`config.mk`:
```
export PLATFORM = ihp-sg13g2
export DESIGN_NAME = clken_nco
export DESIGN_NICKNAME = d
export VERILOG_FILES = /design/src/rtl/clken_nco_pkg.sv /design/src/rtl/clken_nco_chan.sv /design/src/rtl/clken_nco.sv
export SDC_FILE = /design/constraint.sdc
export NUM_CORES = 1
export LEC_CHECK = 0
export ABC_CLOCK_PERIOD_IN_PS = 5300
export BUFFER_PORTS_ARGS = -buffer_cell sg13g2_buf_2
export CAP_MARGIN = 20
export CORE_ASPECT_RATIO = 0.7
export CORE_MARGIN = 30
export CORE_UTILIZATION = 45
export CTS_CLUSTER_SIZE = 8
export DETAILED_ROUTE_END_ITERATION = 12
export GPL_TIMING_DRIVEN = 0
export PLACE_DENSITY = 0.59
export RECOVER_POWER = 50
export SYNTH_ARGS = -nofsm -noshare
export SYNTH_HDL_FRONTEND = slang
export SYNTH_HIERARCHICAL = 1
export SYNTH_SLANG_ARGS = --single-unit
export TNS_END_PERCENT = 30
```
`constraint.sdc`:
```
create_clock -name clkin -period 5.3 [get_ports clkin]
set_input_delay 0.265 -clock clkin [delete_from_list [all_inputs] [get_ports clkin]]
set_output_delay 0.265 -clock clkin [all_outputs]
set_load 0.02 [all_outputs]
```
`src/rtl/clken_nco_pkg.sv`:
```
// rtl/clken_nco_pkg.sv - shared defaults, legal ranges and lock-qualifier state for clken_nco
package clken_nco_pkg;

    localparam int DEF_CHANNELS    = 2;
    localparam int DEF_ACC_WIDTH   = 24;
    localparam int DEF_LOCK_CYCLES = 1024;

    localparam int MIN_CHANNELS    = 1;
    localparam int MAX_CHANNELS    = 8;
    localparam int MIN_ACC_WIDTH   = 8;
    localparam int MAX_ACC_WIDTH   = 32;
    localparam int MIN_LOCK_CYCLES = 1;
    localparam int MAX_LOCK_CYCLES = 65535;

    // Wide enough for the largest legal LOCK_CYCLES-1
    localparam int LOCK_CNT_W = 16;

    typedef enum logic [0:0] {
        ST_WAIT = 1'b0,
        ST_RUN  = 1'b1
    } lock_state_e;

    function automatic int ch_sel_width(input int channels);
        return (channels > 1) ? $clog2(channels) : 1;
    endfunction

endpackage

```
`src/rtl/clken_nco_chan.sv`:
```
// rtl/clken_nco_chan.sv - one fractional clock-enable channel (num/den accumulator)
module clken_nco_chan
    import clken_nco_pkg::*;
#(
    parameter int ACC_WIDTH = DEF_ACC_WIDTH
) (
    input  logic                 clk,
    input  logic                 rst,
    input  logic                 run,
    input  logic                 cfg_load,
    input  logic [ACC_WIDTH-1:0] cfg_num,
    input  logic [ACC_WIDTH-1:0] cfg_den,
    output logic                 clken
);

    logic [ACC_WIDTH-1:0] num_q, num_d;
    logic [ACC_WIDTH-1:0] den_q, den_d;
    logic [ACC_WIDTH-1:0] acc_q, acc_d;
    logic                 clken_q, clken_d;
    logic [ACC_WIDTH:0]   sum;

    always_comb begin
        num_d   = num_q;
        den_d   = den_q;
        acc_d   = acc_q;
        clken_d = 1'b0;
        // One extra bit so acc+num can never wrap
        sum     = {1'b0, acc_q} + {1'b0, num_q};

        if (cfg_load) begin
            num_d = cfg_num;
            den_d = cfg_den;
            acc_d = '0;
        end else if (!run || num_q == '0 || den_q == '0) begin
            acc_d = '0;
        end else if (num_q >= den_q) begin
            // Saturated ratio: pulse every cycle, keep the phase pinned at zero
            acc_d   = '0;
            clken_d = 1'b1;
        end else if (sum >= {1'b0, den_q}) begin
            acc_d   = ACC_WIDTH'(sum - {1'b0, den_q});
            clken_d = 1'b1;
        end else begin
            acc_d = sum[ACC_WIDTH-1:0];
        end
    end

    always_ff @(posedge clk or posedge rst) begin
        if (rst) begin
            num_q   <= '0;
            den_q   <= ACC_WIDTH'(1);
            acc_q   <= '0;
            clken_q <= 1'b0;
        end else begin
            num_q   <= num_d;
            den_q   <= den_d;
            acc_q   <= acc_d;
            clken_q <= clken_d;
        end
    end

    assign clken = clken_q;

endmodule

```
`src/rtl/clken_nco.sv`:
```
// rtl/clken_nco.sv - multi-channel fractional clock-enable generator gated by PLL lock qualification
module clken_nco
    import clken_nco_pkg::*;
#(
    parameter int CHANNELS    = DEF_CHANNELS,
    parameter int ACC_WIDTH   = DEF_ACC_WIDTH,
    parameter int LOCK_CYCLES = DEF_LOCK_CYCLES
) (
    input  logic                                clkin,
    input  logic                                reset,
    input  logic                                pll_lock,
    input  logic                                cfg_we,
    input  logic [ch_sel_width(CHANNELS)-1:0]   cfg_ch,
    input  logic [ACC_WIDTH-1:0]                cfg_num,
    input  logic [ACC_WIDTH-1:0]                cfg_den,
    output logic                                ready,
    output logic [CHANNELS-1:0]                 clken
);

    localparam int                  CH_W      = ch_sel_width(CHANNELS);
    localparam logic [LOCK_CNT_W-1:0] LOCK_LAST = LOCK_CNT_W'(LOCK_CYCLES - 1);

    // Assert immediately, release two clkin edges after reset falls
    logic [1:0] rst_sync_q, rst_sync_d;
    logic       rst_int;

    always_comb rst_sync_d = {rst_sync_q[0], 1'b0};

    always_ff @(posedge clkin or posedge reset) begin
        if (reset) begin
            rst_sync_q <= 2'b11;
        end else begin
            rst_sync_q <= rst_sync_d;
        end
    end

    assign rst_int = rst_sync_q[1];

    lock_state_e           state_q, state_d;
    logic [LOCK_CNT_W-1:0] lock_cnt_q, lock_cnt_d;
    logic                  chan_run;

    always_comb begin
        state_d    = state_q;
        lock_cnt_d = lock_cnt_q;
        case (state_q)
            ST_WAIT: begin
                if (!pll_lock) begin
                    lock_cnt_d = '0;
                end else if (lock_cnt_q == LOCK_LAST) begin
                    state_d    = ST_RUN;
                    lock_cnt_d = '0;
                end else begin
                    lock_cnt_d = lock_cnt_q + 1'b1;
                end
            end
            ST_RUN: begin
                if (!pll_lock) begin
                    state_d    = ST_WAIT;
                    lock_cnt_d = '0;
                end
            end
            default: begin
                state_d    = ST_WAIT;
                lock_cnt_d = '0;
            end
        endcase
    end

    always_ff @(posedge clkin or posedge rst_int) begin
        if (rst_int) begin
            state_q    <= ST_WAIT;
            lock_cnt_q <= '0;
        end else begin
            state_q    <= state_d;
            lock_cnt_q <= lock_cnt_d;
        end
    end

    assign ready = (state_q == ST_RUN);

    // A lock drop silences the channels on the same edge that leaves RUN
    assign chan_run = ready && pll_lock;

    for (genvar i = 0; i < CHANNELS; i++) begin : g_chan
        clken_nco_chan #(
            .ACC_WIDTH (ACC_WIDTH)
        ) u_chan (
            .clk      (clkin),
            .rst      (rst_int),
            .run      (chan_run),
            .cfg_load (cfg_we && (cfg_ch == CH_W'(i))),
            .cfg_num  (cfg_num),
            .cfg_den  (cfg_den),
            .clken    (clken[i])
        );
    end

endmodule

```
Word level (Yosys, flattened, before mapping)
Cells that the tools add are included.
{ "classes": {"muxes": 24, "bitwise_logic": 2, "reduce_logical": 12, "order_cmp": 4, "n_eq_ne": 2, "n_addsub": 5} }
{ "ops": {"columns": ["op", "count"], "rows": [
  ["2-to-1 mux 24 bit", 8],
  ["logical NOT 24 bit", 4],
  ["adder 24 x 24 -> 25 bit", 2],
  ["greater-or-equal comparator 25 x 24 -> 1 bit", 2],
  ["greater-or-equal comparator 24 bit", 2],
  ["2-to-1 mux 16 bit", 3],
  ["subtractor 24 bit", 2],
  ["case mux 16 bit (2 select lines)", 1],
  ["adder 16 x 1 -> 16 bit (second input constant)", 1],
  ["== test 16 x 10 -> 1 bit (second input constant)", 1],
  ["2-to-1 mux 1 bit", 11],
  ["logical OR 1 bit", 4],
  ["logical AND 1 bit", 3],
  ["inequality test 2 bit (second input constant)", 1],
  ["NOT 1 bit", 2],
  ["case mux 1 bit (2 select lines)", 1],
  ["logical NOT 1 bit", 1]
]} }
{ "totals": {"output_inout_bits": 3, "in_bits": 53, "ff_bits": 165, "elab_cells": 60} }

Logic depth before layout (Yosys ltp)
Gate-level depths: netlist (run 1).
{ "depth": {"word_depth": 6, "depth_mapped": 28, "mapped_depth_nobuf": 22} }

Cells and area by module
The synthesis (run 1) kept the hierarchy.
{ "by_module_without_submodules": {"columns": ["module", "cells_per_inst", "n_inst", "area_per_inst_um2"], "rows": [
  ["clken_nco_chan", 805, 2, 11013.0],
  ["clken_nco", 102, 1, 1750.9]
]} }

Least setup slack after synthesis (run 1)
OpenSTA, ideal clock, no wires.
{ "synth_path": {"kind": "reg-to-reg", "startpoint": "reg g_chan[0].u_chan.num_q[1]", "endpoint": "reg g_chan[0].u_chan.acc_q[23]", "synth_period_minus_slack_ps": 3406, "required_ps": 5175, "arrival_time_ps": 3280, "path_buffers": 4, "stages_incl_launch_ff": 27, "setup_ps": 125, "slack_ps": 1894, "cell_sequence": "dfrbpq_1 -> buf_4 -> nand2_1 -> a21oi_1 -> xnor2_1 -> a221oi_1 -> o21ai_1 -> buf_2 -> a221oi_1 -> o21ai_1 -> a22oi_1 -> buf_4 -> a21oi_1 -> nor4_2 -> a21oi_1 -> nor4_2 -> o21ai_1 -> nand3_1 -> nand4_1 -> o21ai_1 -> o21ai_1 -> buf_2 -> nand2_2 -> mux2_1 -> or4_1 -> mux2_1 -> nor3_2"} }
{ "synth_via": {"elab_chain_len": 6, "word_cells_on_any_way": 11, "classes_between": "add/sub (2); order compare (2); mux (4); reduce/logical (3)"} }
{ "synth_lines": {"columns": ["element", "line", "text"], "rows": [
  ["start, declared", "clken_nco_chan.sv:16", "logic [ACC_WIDTH-1:0] num_q, num_d;"],
  ["start signal, assigned", "clken_nco_chan.sv:55", "num_q <= num_d;"],
  ["adder 24 x 24 -> 25 bit", "clken_nco_chan.sv:28", "sum = {1'b0, acc_q} + {1'b0, num_q};"],
  ["subtractor 24 bit or greater-or-equal comparator 25 x 24 -> 1 bit (tied branches)", "clken_nco_chan.sv:41, clken_nco_chan.sv:40", null],
  ["2-to-1 mux 24 bit", "clken_nco_chan.sv:40", "end else if (sum >= {1'b0, den_q}) begin"],
  ["2-to-1 mux 24 bit", "clken_nco_chan.sv:36", "end else if (num_q >= den_q) begin"],
  ["2-to-1 mux 24 bit (*)", "clken_nco_chan.sv:34", "end else if (!run || num_q == '0 || den_q == '0) begin"],
  ["2-to-1 mux 24 bit (*)", "clken_nco_chan.sv:30", "if (cfg_load) begin"],
  ["via g_chan[0].u_chan.acc_d[23]", "clken_nco_chan.sv:18", "logic [ACC_WIDTH-1:0] acc_q, acc_d;"],
  ["end signal, assigned", "clken_nco_chan.sv:52", "acc_q <= '0;"],
  ["end signal, assigned", "clken_nco_chan.sv:57", "acc_q <= acc_d;"],
  ["end, declared", "clken_nco_chan.sv:18", null]
]} }
The timed path passes the listed nets; every way through them passes the cells marked *.
A chain may end at the register's enable or synchronous reset.

Worst setup path after layout (run 1)
{ "layout_path": {"startpoint": "reg g_chan[1].u_chan.num_q[1]", "endpoint": "reg g_chan[1].u_chan.acc_q[3]"} }
{ "layout_via": {"elab_chain_len": 6, "word_cells_on_any_way": 11, "classes_between": "add/sub (2); order compare (2); mux (4); reduce/logical (3)"} }
{ "layout_lines": {"columns": ["element", "line"], "rows": [
  ["start, declared", "clken_nco_chan.sv:16"],
  ["start signal, assigned", "clken_nco_chan.sv:55"],
  ["adder 24 x 24 -> 25 bit", "clken_nco_chan.sv:28"],
  ["subtractor 24 bit or greater-or-equal comparator 25 x 24 -> 1 bit (tied branches)", "clken_nco_chan.sv:41, clken_nco_chan.sv:40"],
  ["2-to-1 mux 24 bit", "clken_nco_chan.sv:40"],
  ["2-to-1 mux 24 bit", "clken_nco_chan.sv:36"],
  ["2-to-1 mux 24 bit (*)", "clken_nco_chan.sv:34"],
  ["2-to-1 mux 24 bit (*)", "clken_nco_chan.sv:30"],
  ["via g_chan[1].u_chan.acc_d[3]", "clken_nco_chan.sv:18"],
  ["end signal, assigned", "clken_nco_chan.sv:52"],
  ["end signal, assigned", "clken_nco_chan.sv:57"],
  ["end, declared", "clken_nco_chan.sv:18"]
]} }
Marked as above.

==> results of run 1 <==
## per-stage QoR
stage               cells   util  power [mW]  hold WS, ns
floorplan            1712      -        2.71        0.184
global placement     1767  0.469        2.95        0.189
detailed placement   1843  0.479        2.99        0.193
CTS                  1897  0.509        4.34       0.0350
global route         1907  0.510        4.53       0.0319
finish               1907  0.510        4.34       0.0653
## power by group
part           switching [mW]  internal (mW)
combinational           0.688          0.492
clock                   0.441          0.899
sequential             0.0245           1.80
## synth_stat cells
cell type	instances	share of area
sg13g2_nand2_1	185	0.056
sg13g2_o21ai_1	167	0.064
sg13g2_dfrbpq_1	165	0.34
sg13g2_xnor2_1	149	0.091
sg13g2_nor2_1	141	0.043
sg13g2_buf_1	113	0.034
sg13g2_inv_1	81	0.019
sg13g2_a21oi_1	76	0.029
sg13g2_mux2_1	61	0.047
sg13g2_and2_1	56	0.021
sg13g2_nor3_1	50	0.019
sg13g2_nor4_1	45	0.021
sg13g2_nor2b_1	41	0.016
sg13g2_a221oi_1	40	0.024
sg13g2_nand3_1	40	0.015
sg13g2_xor2_1	38	0.023
sg13g2_nand4_1	34	0.016
sg13g2_or2_1	29	0.011
sg13g2_a21o_1	24	0.013
sg13g2_a22oi_1	24	0.011
sg13g2_or3_1	22	0.012
sg13g2_nand2b_1	20	0.0076
sg13g2_buf_2	17	0.0065
sg13g2_nand3b_1	14	0.0075
sg13g2_buf_4	13	0.0079
sg13g2_nor3_2	12	0.0082
sg13g2_nor4_2	11	0.010
sg13g2_and3_1	10	0.0053
sg13g2_buf_8	8	0.0079
sg13g2_or4_1	8	0.0049
sg13g2_and4_1	6	0.0037
sg13g2_nand2_2	4	0.0018
sg13g2_a21oi_2	2	0.0012
sg13g2_nor2_2	2	0.00092
sg13g2_nor2b_2	1	0.00053
sg13g2_or2_2	1	0.00046
sg13g2_or3_2	1	0.00061
sg13g2_tiehi	1	0.00031
## layer usage
layer   GRT usage  vias to the layer above  routed length, microns
Metal2      0.193                     5682                   26800
Metal5          0                        -                      49
Metal1          -                     6371                       -
Metal3      0.160                      344                   28800
Metal4   0.000643                        4                    2180
## worst register-to-register path, delay by kind of cell (launching register included)
kind	cells	stage delay, ns
simple gates	8	1.06
buf+inv	8	1.21
xor+xnor	1	0.16
flops	1	0.20
compound gates	12	2.04
## timing repair
| action | 4_1_cts | 5_1_grt |
|---|---|---|
| endpoints found under the hold margin | 0 | 0 |
| gates resized for setup | 0 | 3 |
| setup buffers | 0 | 10 |
| setup endpoints to repair | 0 | 28 |
## cell families (layout without fill, tap and decap cells)
family | Yosys count | in the layout | synth area share
buffers and inverters | 232 | 427 | 0.0754
DFF | 165 | 165 | 0.340
xor gates and xnor gates | 187 | 187 | 0.114
AOI/OAI and AO/OA | 333 | 333 | 0.142
and+or+nand+nor | 733 | 733 | 0.282
other | 1 | 1 | 0.000305
muxes | 61 | 61 | 0.0465
## layout make-up
| class | instances | area (sq um) | area share |
|---|---|---|---|
| Tie cell | 1 | 7.26 | 0.000275 |
| Buffer | 151 | 1350 | 0.0511 |
| Clock inverter | 5 | 27.2 | 0.00103 |
| Sequential cell | 165 | 8080 | 0.306 |
| Multi-Input combinational cell | 1314 | 13900 | 0.525 |
| Clock buffer | 49 | 1500 | 0.0569 |
| Timing Repair Buffer | 141 | 1140 | 0.0431 |
| Inverter | 81 | 441 | 0.0167 |
## sequential cells by signal (all words and copies together) (netlist names)
signal / flops
g_chan.u_chan/acc_q: 48
g_chan.u_chan/den_q: 48
g_chan.u_chan/num_q: 48
lock_cnt_q: 16
g_chan.u_chan/clken: 2
rst_sync_q: 2
ready: 1
## how the worst min path moves through the flow
stage                                  startpoint                                     to  slack, ns  cells past startpoint
after floorplan           rst_sync_q[0]$_DFF_PP1_                rst_sync_q[1]$_DFF_PP1_       0.18                      0
after global placement    rst_sync_q[0]$_DFF_PP1_                rst_sync_q[1]$_DFF_PP1_       0.19                      0
after detailed placement  rst_sync_q[0]$_DFF_PP1_                rst_sync_q[1]$_DFF_PP1_       0.19                      0
after CTS                              cfg_den[1]  g_chan[0].u_chan/den_q[1]$_DFFE_PP0P_       0.03                      3
after global routing                   cfg_den[4]  g_chan[1].u_chan/den_q[4]$_DFFE_PP0P_       0.03                      3
final                                  cfg_den[1]  g_chan[0].u_chan/den_q[1]$_DFFE_PP0P_       0.07                      3
==> summary.md, run 1 <==
Cells and area
* most used cells in the layout excluding fill and tap cells: sg13g2_buf_1 (199), sg13g2_nand2_1 (185), sg13g2_o21ai_1 (167)
* most common cell after layout, fill and taps aside: sg13g2_buf_1
* Post-layout nets: 1957
* post-layout instance area: 0.0264 sq mm
* fraction of layout cells with a size suffix above 1: 0.0918
* area added between synthesis and finish: 11.2%
* antenna fix cells: 0
* number of fill cells in the layout: 3065

Clock tree
* CTS tree: done
* clock sink count: 165
* root buffer cell: sg13g2_buf_8
* number of hold-repair buffers added at the cts stage: 0
* Clk pin slew, worst setup/hold paths: 0.03 ns
* number of buffers added by the clock tree synthesis step: 49
* worst-case clock buffer depth: 3
* H-tree levels: 5
* worst skew pair latency: 0.38 ns

Placed design
* weighted congestion reported at the end of routability-driven placement: 0.492
* number of buffers added on ports: 55
* placed cell areas: 0.0248 sq mm
* pre-CTS setup slack: 0.273 ns
* detailed-placement wirelength estimate: 46100 microns

Yosys
* Net Count, Synth: 1765
* average cell area after synthesis: 13.9 sq um
* Unique masters post-synth: 38
* register bit total from synthesis: 165
* Post-Syn Instances: 1712
* total standard cell area after synthesis: 0.0238 sq mm
* Seq/Total Area, Yosys: 0.340
* Synth warnings: 5

STA
* final hold violation count: 0
* headroom to the max-slew limit: 0.788
* final cycle utilization of the critical path: 0.909
* RSZ-0062 raised after global routing: false
* pins over their fanout limit: 1
* worst clock skew on the final layout: 0.00982 ns
* min Tclk post-route: 4.82 ns
* Max Fclk: 0.207 GHz
* Least-Margin Pin Slew: 0.531 ns
* number of endpoints failing setup at the final stage: 0
* Post-Route Setup TNS: 0 ns
* max-slew violation count: 0
* minimum setup slack in the final design: 0.480 ns

Outcome
* violated checks: fanout limit
* run status: finished, violations left

Power and ir drop
* leakage power: 1720 nW
* Peak VDD IR: 3.08 mV
* PwrDens: 164 mW/mm^2

Floorplan
* horizontal extent of the die: 335 microns
* Starting Density: 0.459
* area of the die: 0.0845 sq mm
* IO Count: 56
* row count: 50
* well-tap cell count: 0
* core area: 0.0518 sq mm
* floorplan die height: 252 microns

Detailed routing
* Iter 0 DRT Violations: 643
* Via Count: 12401
* Post-DRT Antenna Nets: 0
* DR pass1 iterations: 5
* post-DR wirelength/cell: 30.3 microns
* via count normalized by instance count: 6.50
* total DRC errors in the routed layout: 0
* Routed Wire Length: 57800 microns

GRT
* largest net degree at the start of global routing: 17
* total overflow reported by the global router: 0
* All-Layer GR Usage: 0.0879
* initial antenna violation count: 0
* via count of the first global-routing pass: 12411
* wire length of the first global-routing pass: 87100 microns

Critical path
* worst path buffer plus inverter count: 8
* Critical Path Start: g_chan[1].u_chan/num_q[1]$_DFFE_PP0P_
* worst-case register-to-register setup slack: 0.48 ns
* worst reg2reg endpoint: g_chan[1].u_chan/acc_q[3]$_DFF_PP0_
* Arr. time, crit path: 5.06 ns
* WP depth: 29
* critical path class: reg -> reg
* startpoint type of the worst setup path: flop
* capture point of the critical path: g_chan[1].u_chan/acc_q[3]$_DFF_PP0_
* depth of the worst register-to-register path: 29
* most common cell type on the critical path: sg13g2_a221oi_1
* category of cells accounting for the largest share of critical-path delay: compound AO/OA/AOI/OAI gates
* critical path required time: 5.54 ns
* CP peak stage delay: 0.22 ns
* maximum fanout along the worst path: 8
* R2R Path Start: g_chan[1].u_chan/num_q[1]$_DFFE_PP0P_
* cell type of the slowest stage on the worst timing path: sg13g2_a221oi_1
* kind of capture point of the worst setup path: flop

Job
* Max-Cap Viols: 0

Min path
* worst min path class: in -> reg

Note: power is estimated with default switching activity, not from simulation.
==> run 2: changes to the inputs <==
--- a/config.mk
+++ b/config.mk
@@ -18,6 +18,5 @@
 export RECOVER_POWER = 50
 export SYNTH_ARGS = -nofsm -noshare
 export SYNTH_HDL_FRONTEND = slang
-export SYNTH_HIERARCHICAL = 1
 export SYNTH_SLANG_ARGS = --single-unit
 export TNS_END_PERCENT = 30
==> run 2 against run 1 <==
  * The flow still finishes with violations (fanout limit)
  * Synthesized area rose by 9.0%
  * Core utilization is 0.30 points higher
  * Critical path depth rose by 4
  * Sequential power is essentially flat
  * First-iteration DRC count rose by 12%
  * Critical endpoint is now g_chan[0].u_chan.acc_q[4]$_DFF_PP0_
  * Design area up 11%
  * Register-to-register slack got worse by 0.08 ns
  * Count of clock-buffer cells in the layout unchanged
==> summary.md, run 2 <==
Outcome
* run status: finished, violations left
* violated checks: fanout limit

Floorplan
* area of the die: 0.0904 sq mm, +7.1%
* Starting Density: 0.452, -0.00698
* row count: 53, +6.0%
* horizontal extent of the die: 347 microns, +3.6%
* core area: 0.0573 sq mm, +11%
* floorplan die height: 261 microns, +3.3%
* well-tap cell count: 0, unchanged
* IO Count: 56, unchanged

Critical path
* CP peak stage delay: 0.28 ns, +0.06 ns
* startpoint type of the worst setup path: flop
* Arr. time, crit path: 5.04 ns, -0.02 ns
* critical path required time: 5.44 ns, -0.10 ns
* cell type of the slowest stage on the worst timing path: sg13g2_a221oi_1
* maximum fanout along the worst path: 8, unchanged
* kind of capture point of the worst setup path: flop
* critical path class: reg -> reg
* most common cell type on the critical path: sg13g2_buf_4

Clock tree
* worst skew pair latency: 0.31 ns, -0.07 ns
* Post CTS Setup Buffer Count: 0, unchanged
* worst-case clock buffer depth: 3, unchanged
* H-tree levels: 5, unchanged
* root buffer cell: sg13g2_buf_16
* number of buffers added by the clock tree synthesis step: 49, unchanged
* Clk pin slew, worst setup/hold paths: 0.02 ns, about the same
* number of hold-repair buffers added at the cts stage: 0, unchanged
* clock sink count: 165, unchanged
* CTS-repair resized insts: 0, unchanged
* CTS tree: done

GRT
* total overflow reported by the global router: 0, unchanged
* wire length of the first global-routing pass: 94100 microns, +7.9%
* initial antenna violation count: 0, unchanged
* via count of the first global-routing pass: 13787, +11%
* All-Layer GR Usage: 0.0882, +0.000264
* largest net degree at the start of global routing: 17, unchanged

Yosys
* Seq/Total Area, Yosys: 0.312, -0.0279
* leading cell types by count after synthesis: sg13g2_dfrbpq_1 (165), sg13g2_buf_1 (162), sg13g2_nor2_1 (153)
* total standard cell area after synthesis: 0.0259 sq mm, +9.0%
* Post-Syn Instances: 1842, +7.6%
* top post-synthesis cells by area: sg13g2_dfrbpq_1 (31%), sg13g2_mux2_1 (7.1%), sg13g2_xnor2_1 (6.3%)
* Unique masters post-synth: 43, +13%
* largest area contributor in the netlist: sg13g2_dfrbpq_1
* Net Count, Synth: 1895, +7.4%
* register bit total from synthesis: 165, unchanged
* Synth top area share: 0.312, -0.0279
* dominant cell by count in the synthesized netlist: sg13g2_dfrbpq_1
* Synth warnings: 1, -4
* prevailing post-synth register cell: sg13g2_dfrbpq_1
* average cell area after synthesis: 14.1 sq um, +1.3%

Detailed routing
* routed length on Metal2: 27500 microns, +2.9%
* WL Metal3: 31900 microns, +11%
* total DRC errors in the routed layout: 0, unchanged
* Iter 0 DRT Violations: 722, +12%
* Post-DRT Antenna Nets: 0, unchanged
* Highest Signal Layer: Metal5
* DR pass1 iterations: 6, +1
* Routed Wire Length: 61600 microns, +6.6%
* via count normalized by instance count: 6.50, about the same
* Via Count: 13366, +7.8%
* post-DR wirelength/cell: 30.0 microns, -1.1%
* Metal4 WL post-DR: 2120 microns, -3.0%

Power and ir drop
* Peak VDD IR: 2.23 mV, -28%
* Internal: 3.77 mW, +18%
* Final Power: 5.14 mW, +18%
* proportion of power drawn by the clock network: 0.364, +0.055
* fraction of power spent switching nets: 0.266, about the same
* PwrDens: 175 mW/mm^2, +6.4%
* leakage power: 1940 nW, +13%
* sequential fraction of design power: 0.355, -0.064
* net switching power: 1.37 mW, +18%
* combinational power share: 0.281, +0.009

STA
* Post-Route Setup TNS: 0 ns, unchanged
* RSZ-0062 raised after global routing: false
* min Tclk post-route: 4.90 ns, +0.0754 ns
* number of endpoints failing setup at the final stage: 0, unchanged
* Least-Margin Pin Slew: 0.628 ns, +0.0969 ns
* worst clock skew on the final layout: 0.0207 ns, +0.0109 ns
* final cycle utilization of the critical path: 0.924, +0.0142
* final hold violation count: 0, unchanged
* pins over their fanout limit: 1, unchanged
* headroom to the max-slew limit: 0.750, -0.0386
* Max Fclk: 0.204 GHz, -1.5%
* max-slew violation count: 0, unchanged
* worst hold margin: 0.153 ns, +0.0879 ns

Job
* Max-Cap Viols: 0, unchanged

Cells and area
* fraction of layout cells with a size suffix above 1: 0.111, +0.0191
* number of fill cells in the layout: 3294, +7.5%
* Post-layout nets: 2107, +7.7%
* Regs by FF count: g_chan.u_chan.acc_q x48, g_chan.u_chan.den_q x48, g_chan.u_chan.num_q x48
* final core utilization: 0.513, +0.00296
* most common cell after layout, fill and taps aside: sg13g2_buf_1
* antenna fix cells: 0, unchanged
* Storage cell area: 0.00808 sq mm, unchanged
* area added between synthesis and finish: 13.6%
* most used cells in the layout excluding fill and tap cells: sg13g2_buf_1 (272), sg13g2_dfrbpq_1 (165), sg13g2_nor2_1 (153)
* combined area of the multi-input logic cells: 0.0147 sq mm, +5.9%

Min path
* worst min path class: in -> reg

Placed design
* number of buffers added on ports: 55, unchanged
* detailed-placement wirelength estimate: 49200 microns, +6.8%
* weighted congestion reported at the end of routability-driven placement: 0.504, +2.4%

run 2: changes by cell type after synthesis, moves of 21 or more:
cell / change
sg13g2_o21ai_1: -44
sg13g2_nand2b_1: +21
sg13g2_buf_1: +49
sg13g2_xnor2_1: -36
sg13g2_mux2_1: +41
sg13g2_a21oi_1: +47
sg13g2_nand2_1: -74
sg13g2_a21o_1: +25
sg13g2_nand3_1: +21
run 2: cell families after synthesis:
kind of cell | count (synthesis) | synth area share
buffers and inverters | 326 | 0.120
flip-flops | 165 | 0.312
multiplexers | 102 | 0.0714
XOR/XNOR | 162 | 0.0908
AO/OA/AOI/OAI | 374 | 0.150
AND/OR/NAND/NOR | 712 | 0.255
other | 1 | 0.000280
run 2: critical path, delay by kind of cell (launching register included):
family                 cells  cell delay [ns]
XOR/XNOR                   1             0.15
AND/OR/NAND/NOR            7             0.94
flip-flops                 1             0.21
buffers and inverters     13             1.56
AO/OA/AOI/OAI             12             1.87
run 2: layout make-up:
class / instances / area share
Tie cell: 1 / 0.000247
Inverter: 74 / 0.0138
Clock buffer: 49 / 0.0756
Buffer: 252 / 0.0919
Timing Repair Buffer: 161 / 0.0429
Sequential cell: 165 / 0.275
Multi-Input combinational cell: 1350 / 0.500
Clock inverter: 5 / 0.000925
run 2: power by group through the flow:
stage | combinational [mW] | clock (mW) | sequential (mW)
final | 1.45 | 1.87 | 1.82
after CTS | 1.43 | 1.88 | 1.82
after global routing | 1.58 | 1.94 | 1.83
after floorplan | 1.07 | 0 | 1.85
after detailed placement | 1.42 | 0 | 1.83
after global placement | 1.33 | 0 | 1.87
run 2: worst paths after layout:
check,cells past startpoint,slack (ns),end,from
min reg2reg,0,0.19,rst_sync_q[1]$_DFF_PP1_,rst_sync_q[0]$_DFF_PP1_
max,33,0.40,g_chan[0].u_chan.acc_q[4]$_DFF_PP0_,g_chan[0].u_chan.num_q[1]$_DFFE_PP0P_
min,2,0.15,g_chan[0].u_chan.den_q[0]$_DFFE_PP1P_,cfg_den[0]
min in group asynchronous,2,0.19,rst_sync_q[0]$_DFF_PP1_,reset
max in group asynchronous,4,3.94,g_chan[1].u_chan.acc_q[2]$_DFF_PP0_,rst_sync_q[1]$_DFF_PP1_
max reg2reg,33,0.40,g_chan[0].u_chan.acc_q[4]$_DFF_PP0_,g_chan[0].u_chan.num_q[1]$_DFFE_PP0P_
run 2: per-stage QoR:
step	cell area [sq um]	instances	setup WS (ns)
5_1_grt	29400	2057	0.139
2_1_floorplan	25900	1842	1.70
3_3_place_gp	26400	1897	0.702
6_report	29400	2057	0.405
4_1_cts	29400	2057	0.466
3_5_place_dp	27200	2003	0.528
run 2: metal layers:
metal | vias up | track usage
Metal5 | - | 0
Metal4 | 15 | 0.00158
Metal3 | 365 | 0.168
Metal2 | 6131 | 0.184
Metal1 | 6855 | -
==> run 3: changes to the inputs <==
--- a/config.mk
+++ b/config.mk
@@ -14,7 +14,6 @@
 export CTS_CLUSTER_SIZE = 8
 export DETAILED_ROUTE_END_ITERATION = 12
 export GPL_TIMING_DRIVEN = 0
-export PLACE_DENSITY = 0.59
 export RECOVER_POWER = 50
 export SYNTH_ARGS = -nofsm -noshare
 export SYNTH_HDL_FRONTEND = slang
==> run 3 against run 2 <==
  * The flow still finishes with violations (fanout limit)
  * Final cell count hardly changed
  * Sequential share of layout area hardly changed
  * Design area hardly changed
  * Combinational power hardly changed
==> summary.md, run 3 (same netlist as run 2, synthesis figures left out) <==
Clock tree
* Clk pin slew, worst setup/hold paths: 0.02 ns, about the same
* number of hold-repair buffers added at the cts stage: 0, unchanged
* Post CTS Setup Buffer Count: 0, unchanged
* CTS-repair resized insts: 0, unchanged
* CTS tree: done
* H-tree levels: 5, unchanged
* root buffer cell: sg13g2_buf_16
* worst-case clock buffer depth: 3, unchanged
* worst skew pair latency: 0.30 ns, about the same
* number of buffers added by the clock tree synthesis step: 49, unchanged
* clock sink count: 165, unchanged

Floorplan
* area of the die: 0.0904 sq mm, unchanged
* well-tap cell count: 0, unchanged
* IO Count: 56, unchanged
* horizontal extent of the die: 347 microns, unchanged
* core area: 0.0573 sq mm, unchanged
* floorplan die height: 261 microns, unchanged
* Starting Density: 0.452, unchanged
* row count: 53, unchanged

Power and ir drop
* leakage power: 1940 nW, about the same
* Peak VDD IR: 4.82 mV, +120%
* Final Power: 5.14 mW, about the same
* net switching power: 1.37 mW, about the same
* fraction of power spent switching nets: 0.266, about the same
* combinational power share: 0.282, about the same
* sequential fraction of design power: 0.355, about the same
* proportion of power drawn by the clock network: 0.363, about the same
* PwrDens: 175 mW/mm^2, about the same
* Internal: 3.77 mW, about the same

Min path
* hold-critical path endpoint: g_chan[1].u_chan.den_q[0]$_DFFE_PP1P_
* cell depth of the worst hold path: 2, unchanged
* worst hold path startpoint: cfg_den[0]
* worst min path class: in -> reg

Critical path
* CP peak stage delay: 0.28 ns, about the same
* maximum fanout along the worst path: 8, unchanged
* most common cell type on the critical path: sg13g2_buf_4
* depth of the worst register-to-register path: 33, unchanged
* critical path required time: 5.44 ns, about the same
* category of cells accounting for the largest share of critical-path delay: compound AO/OA/AOI/OAI gates
* kind of capture point of the worst setup path: flop
* cell type of the slowest stage on the worst timing path: sg13g2_a221oi_1
* worst-case register-to-register setup slack: 0.45 ns, +0.04 ns
* critical path class: reg -> reg
* Arr. time, crit path: 4.99 ns, -0.05 ns
* worst path buffer plus inverter count: 13, unchanged
* startpoint type of the worst setup path: flop
* R2R Path Start: g_chan[0].u_chan.num_q[1]$_DFFE_PP0P_
* worst reg2reg endpoint: g_chan[0].u_chan.acc_q[23]$_DFF_PP0_

Cells and area
* most used cells in the layout excluding fill and tap cells: sg13g2_buf_1 (272), sg13g2_dfrbpq_1 (165), sg13g2_nor2_1 (153)
* antenna fix cells: 0, unchanged
* Regs by FF count: g_chan.u_chan.acc_q x48, g_chan.u_chan.den_q x48, g_chan.u_chan.num_q x48
* Post-layout nets: 2106, -0.047%
* post-layout instance area: 0.0294 sq mm, about the same
* area added between synthesis and finish: 13.5%, about the same
* fraction of layout cells with a size suffix above 1: 0.110, -0.000432
* most common cell after layout, fill and taps aside: sg13g2_buf_1
* final core utilization: 0.513, about the same
* final cell count without fillers: 2056, -0.049%

STA
* final cycle utilization of the critical path: 0.916, -0.00781
* worst hold margin: 0.166 ns, +0.0125 ns
* min Tclk post-route: 4.85 ns, -0.0414 ns
* Post-Route Setup TNS: 0 ns, unchanged
* Max Fclk: 0.206 GHz, +0.85%
* number of endpoints failing setup at the final stage: 0, unchanged
* headroom to the max-slew limit: 0.772, +0.0227
* worst clock skew on the final layout: 0.0145 ns, -0.00623 ns
* minimum setup slack in the final design: 0.446 ns, +0.0414 ns
* RSZ-0062 raised after global routing: false
* final hold violation count: 0, unchanged
* Least-Margin Pin Slew: 0.571 ns, -0.0570 ns
* max-slew violation count: 0, unchanged
* pins over their fanout limit: 1, unchanged

GRT
* largest net degree at the start of global routing: 17, unchanged
* via count of the first global-routing pass: 13459, -2.4%
* total overflow reported by the global router: 0, unchanged
* wire length of the first global-routing pass: 93200 microns, -0.90%
* All-Layer GR Usage: 0.0873, -0.000889
* initial antenna violation count: 0, unchanged

Placed design
* pre-CTS setup slack: 0.551 ns, +0.0232 ns
* number of buffers added on ports: 55, unchanged
* detailed-placement wirelength estimate: 49200 microns, about the same
* placed cell areas: 0.0272 sq mm, about the same
* Placed Cells incl. Taps: 2002, -0.050%
* weighted congestion reported at the end of routability-driven placement: 0.495, -1.8%

Job
* Max-Cap Viols: 0, unchanged

Outcome
* violated checks: fanout limit
* run status: finished, violations left

Detailed routing
* Routed Wire Length: 61600 microns, about the same
* total DRC errors in the routed layout: 0, unchanged
* Iter 0 DRT Violations: 916, +27%
* Post-DRT Antenna Nets: 0, unchanged
* via count normalized by instance count: 6.61, +1.7%
* DR pass1 iterations: 5, -1
* post-DR wirelength/cell: 30.0 microns, about the same
* Via Count: 13588, +1.7%

## run 3: changes by cell type in the layout (fill, tap and decap cells not counted)
cell / change
sg13g2_buf_2: -1
## run 3: how the worst max path moves through the flow
| stage | slack [ns] | start | to | depth (start not counted) |
|---|---|---|---|---|
| CTS | 0.51 | g_chan[0].u_chan.num_q[1]$_DFFE_PP0P_ | g_chan[0].u_chan.acc_q[23]$_DFF_PP0_ | 33 |
| floorplan | 1.70 | g_chan[0].u_chan.acc_q[1]$_DFF_PP0_ | g_chan[0].u_chan.acc_q[23]$_DFF_PP0_ | 31 |
| global route | 0.09 | g_chan[0].u_chan.num_q[1]$_DFFE_PP0P_ | g_chan[0].u_chan.acc_q[23]$_DFF_PP0_ | 34 |
| global placement | 0.80 | rst_sync_q[1]$_DFF_PP1_ | g_chan[1].u_chan.num_q[17]$_DFFE_PP0P_ | 0 |
| finish | 0.45 | g_chan[0].u_chan.num_q[1]$_DFFE_PP0P_ | g_chan[0].u_chan.acc_q[23]$_DFF_PP0_ | 33 |
| detailed placement | 0.55 | g_chan[0].u_chan.num_q[1]$_DFFE_PP0P_ | g_chan[0].u_chan.acc_q[4]$_DFF_PP0_ | 33 |
## run 3: power groups by stage
stage	registers (mW)	logic [mW]	clock network, mW
2_1_floorplan	1.85	1.07	0
3_3_place_gp	1.87	1.32	0
3_5_place_dp	1.83	1.42	0
4_1_cts	1.82	1.43	1.87
5_1_grt	1.83	1.57	1.93
6_report	1.82	1.45	1.87
## run 3: worst reg2reg max path, delay by kind of cell (launching register included)
family                    cells  stage delay [ns]
DFF                           1             0.21
buffers and inverters        13             1.58
xor gates and xnor gates      1             0.14
AOI/OAI and AO/OA            11             1.77
and+or+nand+nor               8             1.02
## run 3: layout make-up
cell class	count	area (sq um)
plain buffers	252	2700
clock buffers	49	2220
clock inverters	5	27.2
fillers	3315	27900
inverters	74	405
multi-input cells	1350	14700
flip-flops and latches	165	8080
tie cells	1	7.26
repair buffers	160	1250
## run 3: metal layers
| layer | track usage | up-vias | wire [microns] |
|---|---|---|---|
| Metal5 | 0.00108 | - | 253 |
| Metal4 | 0.00135 | 12 | 2450 |
| Metal3 | 0.157 | 441 | 30500 |
| Metal2 | 0.193 | 6288 | 28400 |
| Metal1 | - | 6847 | - |
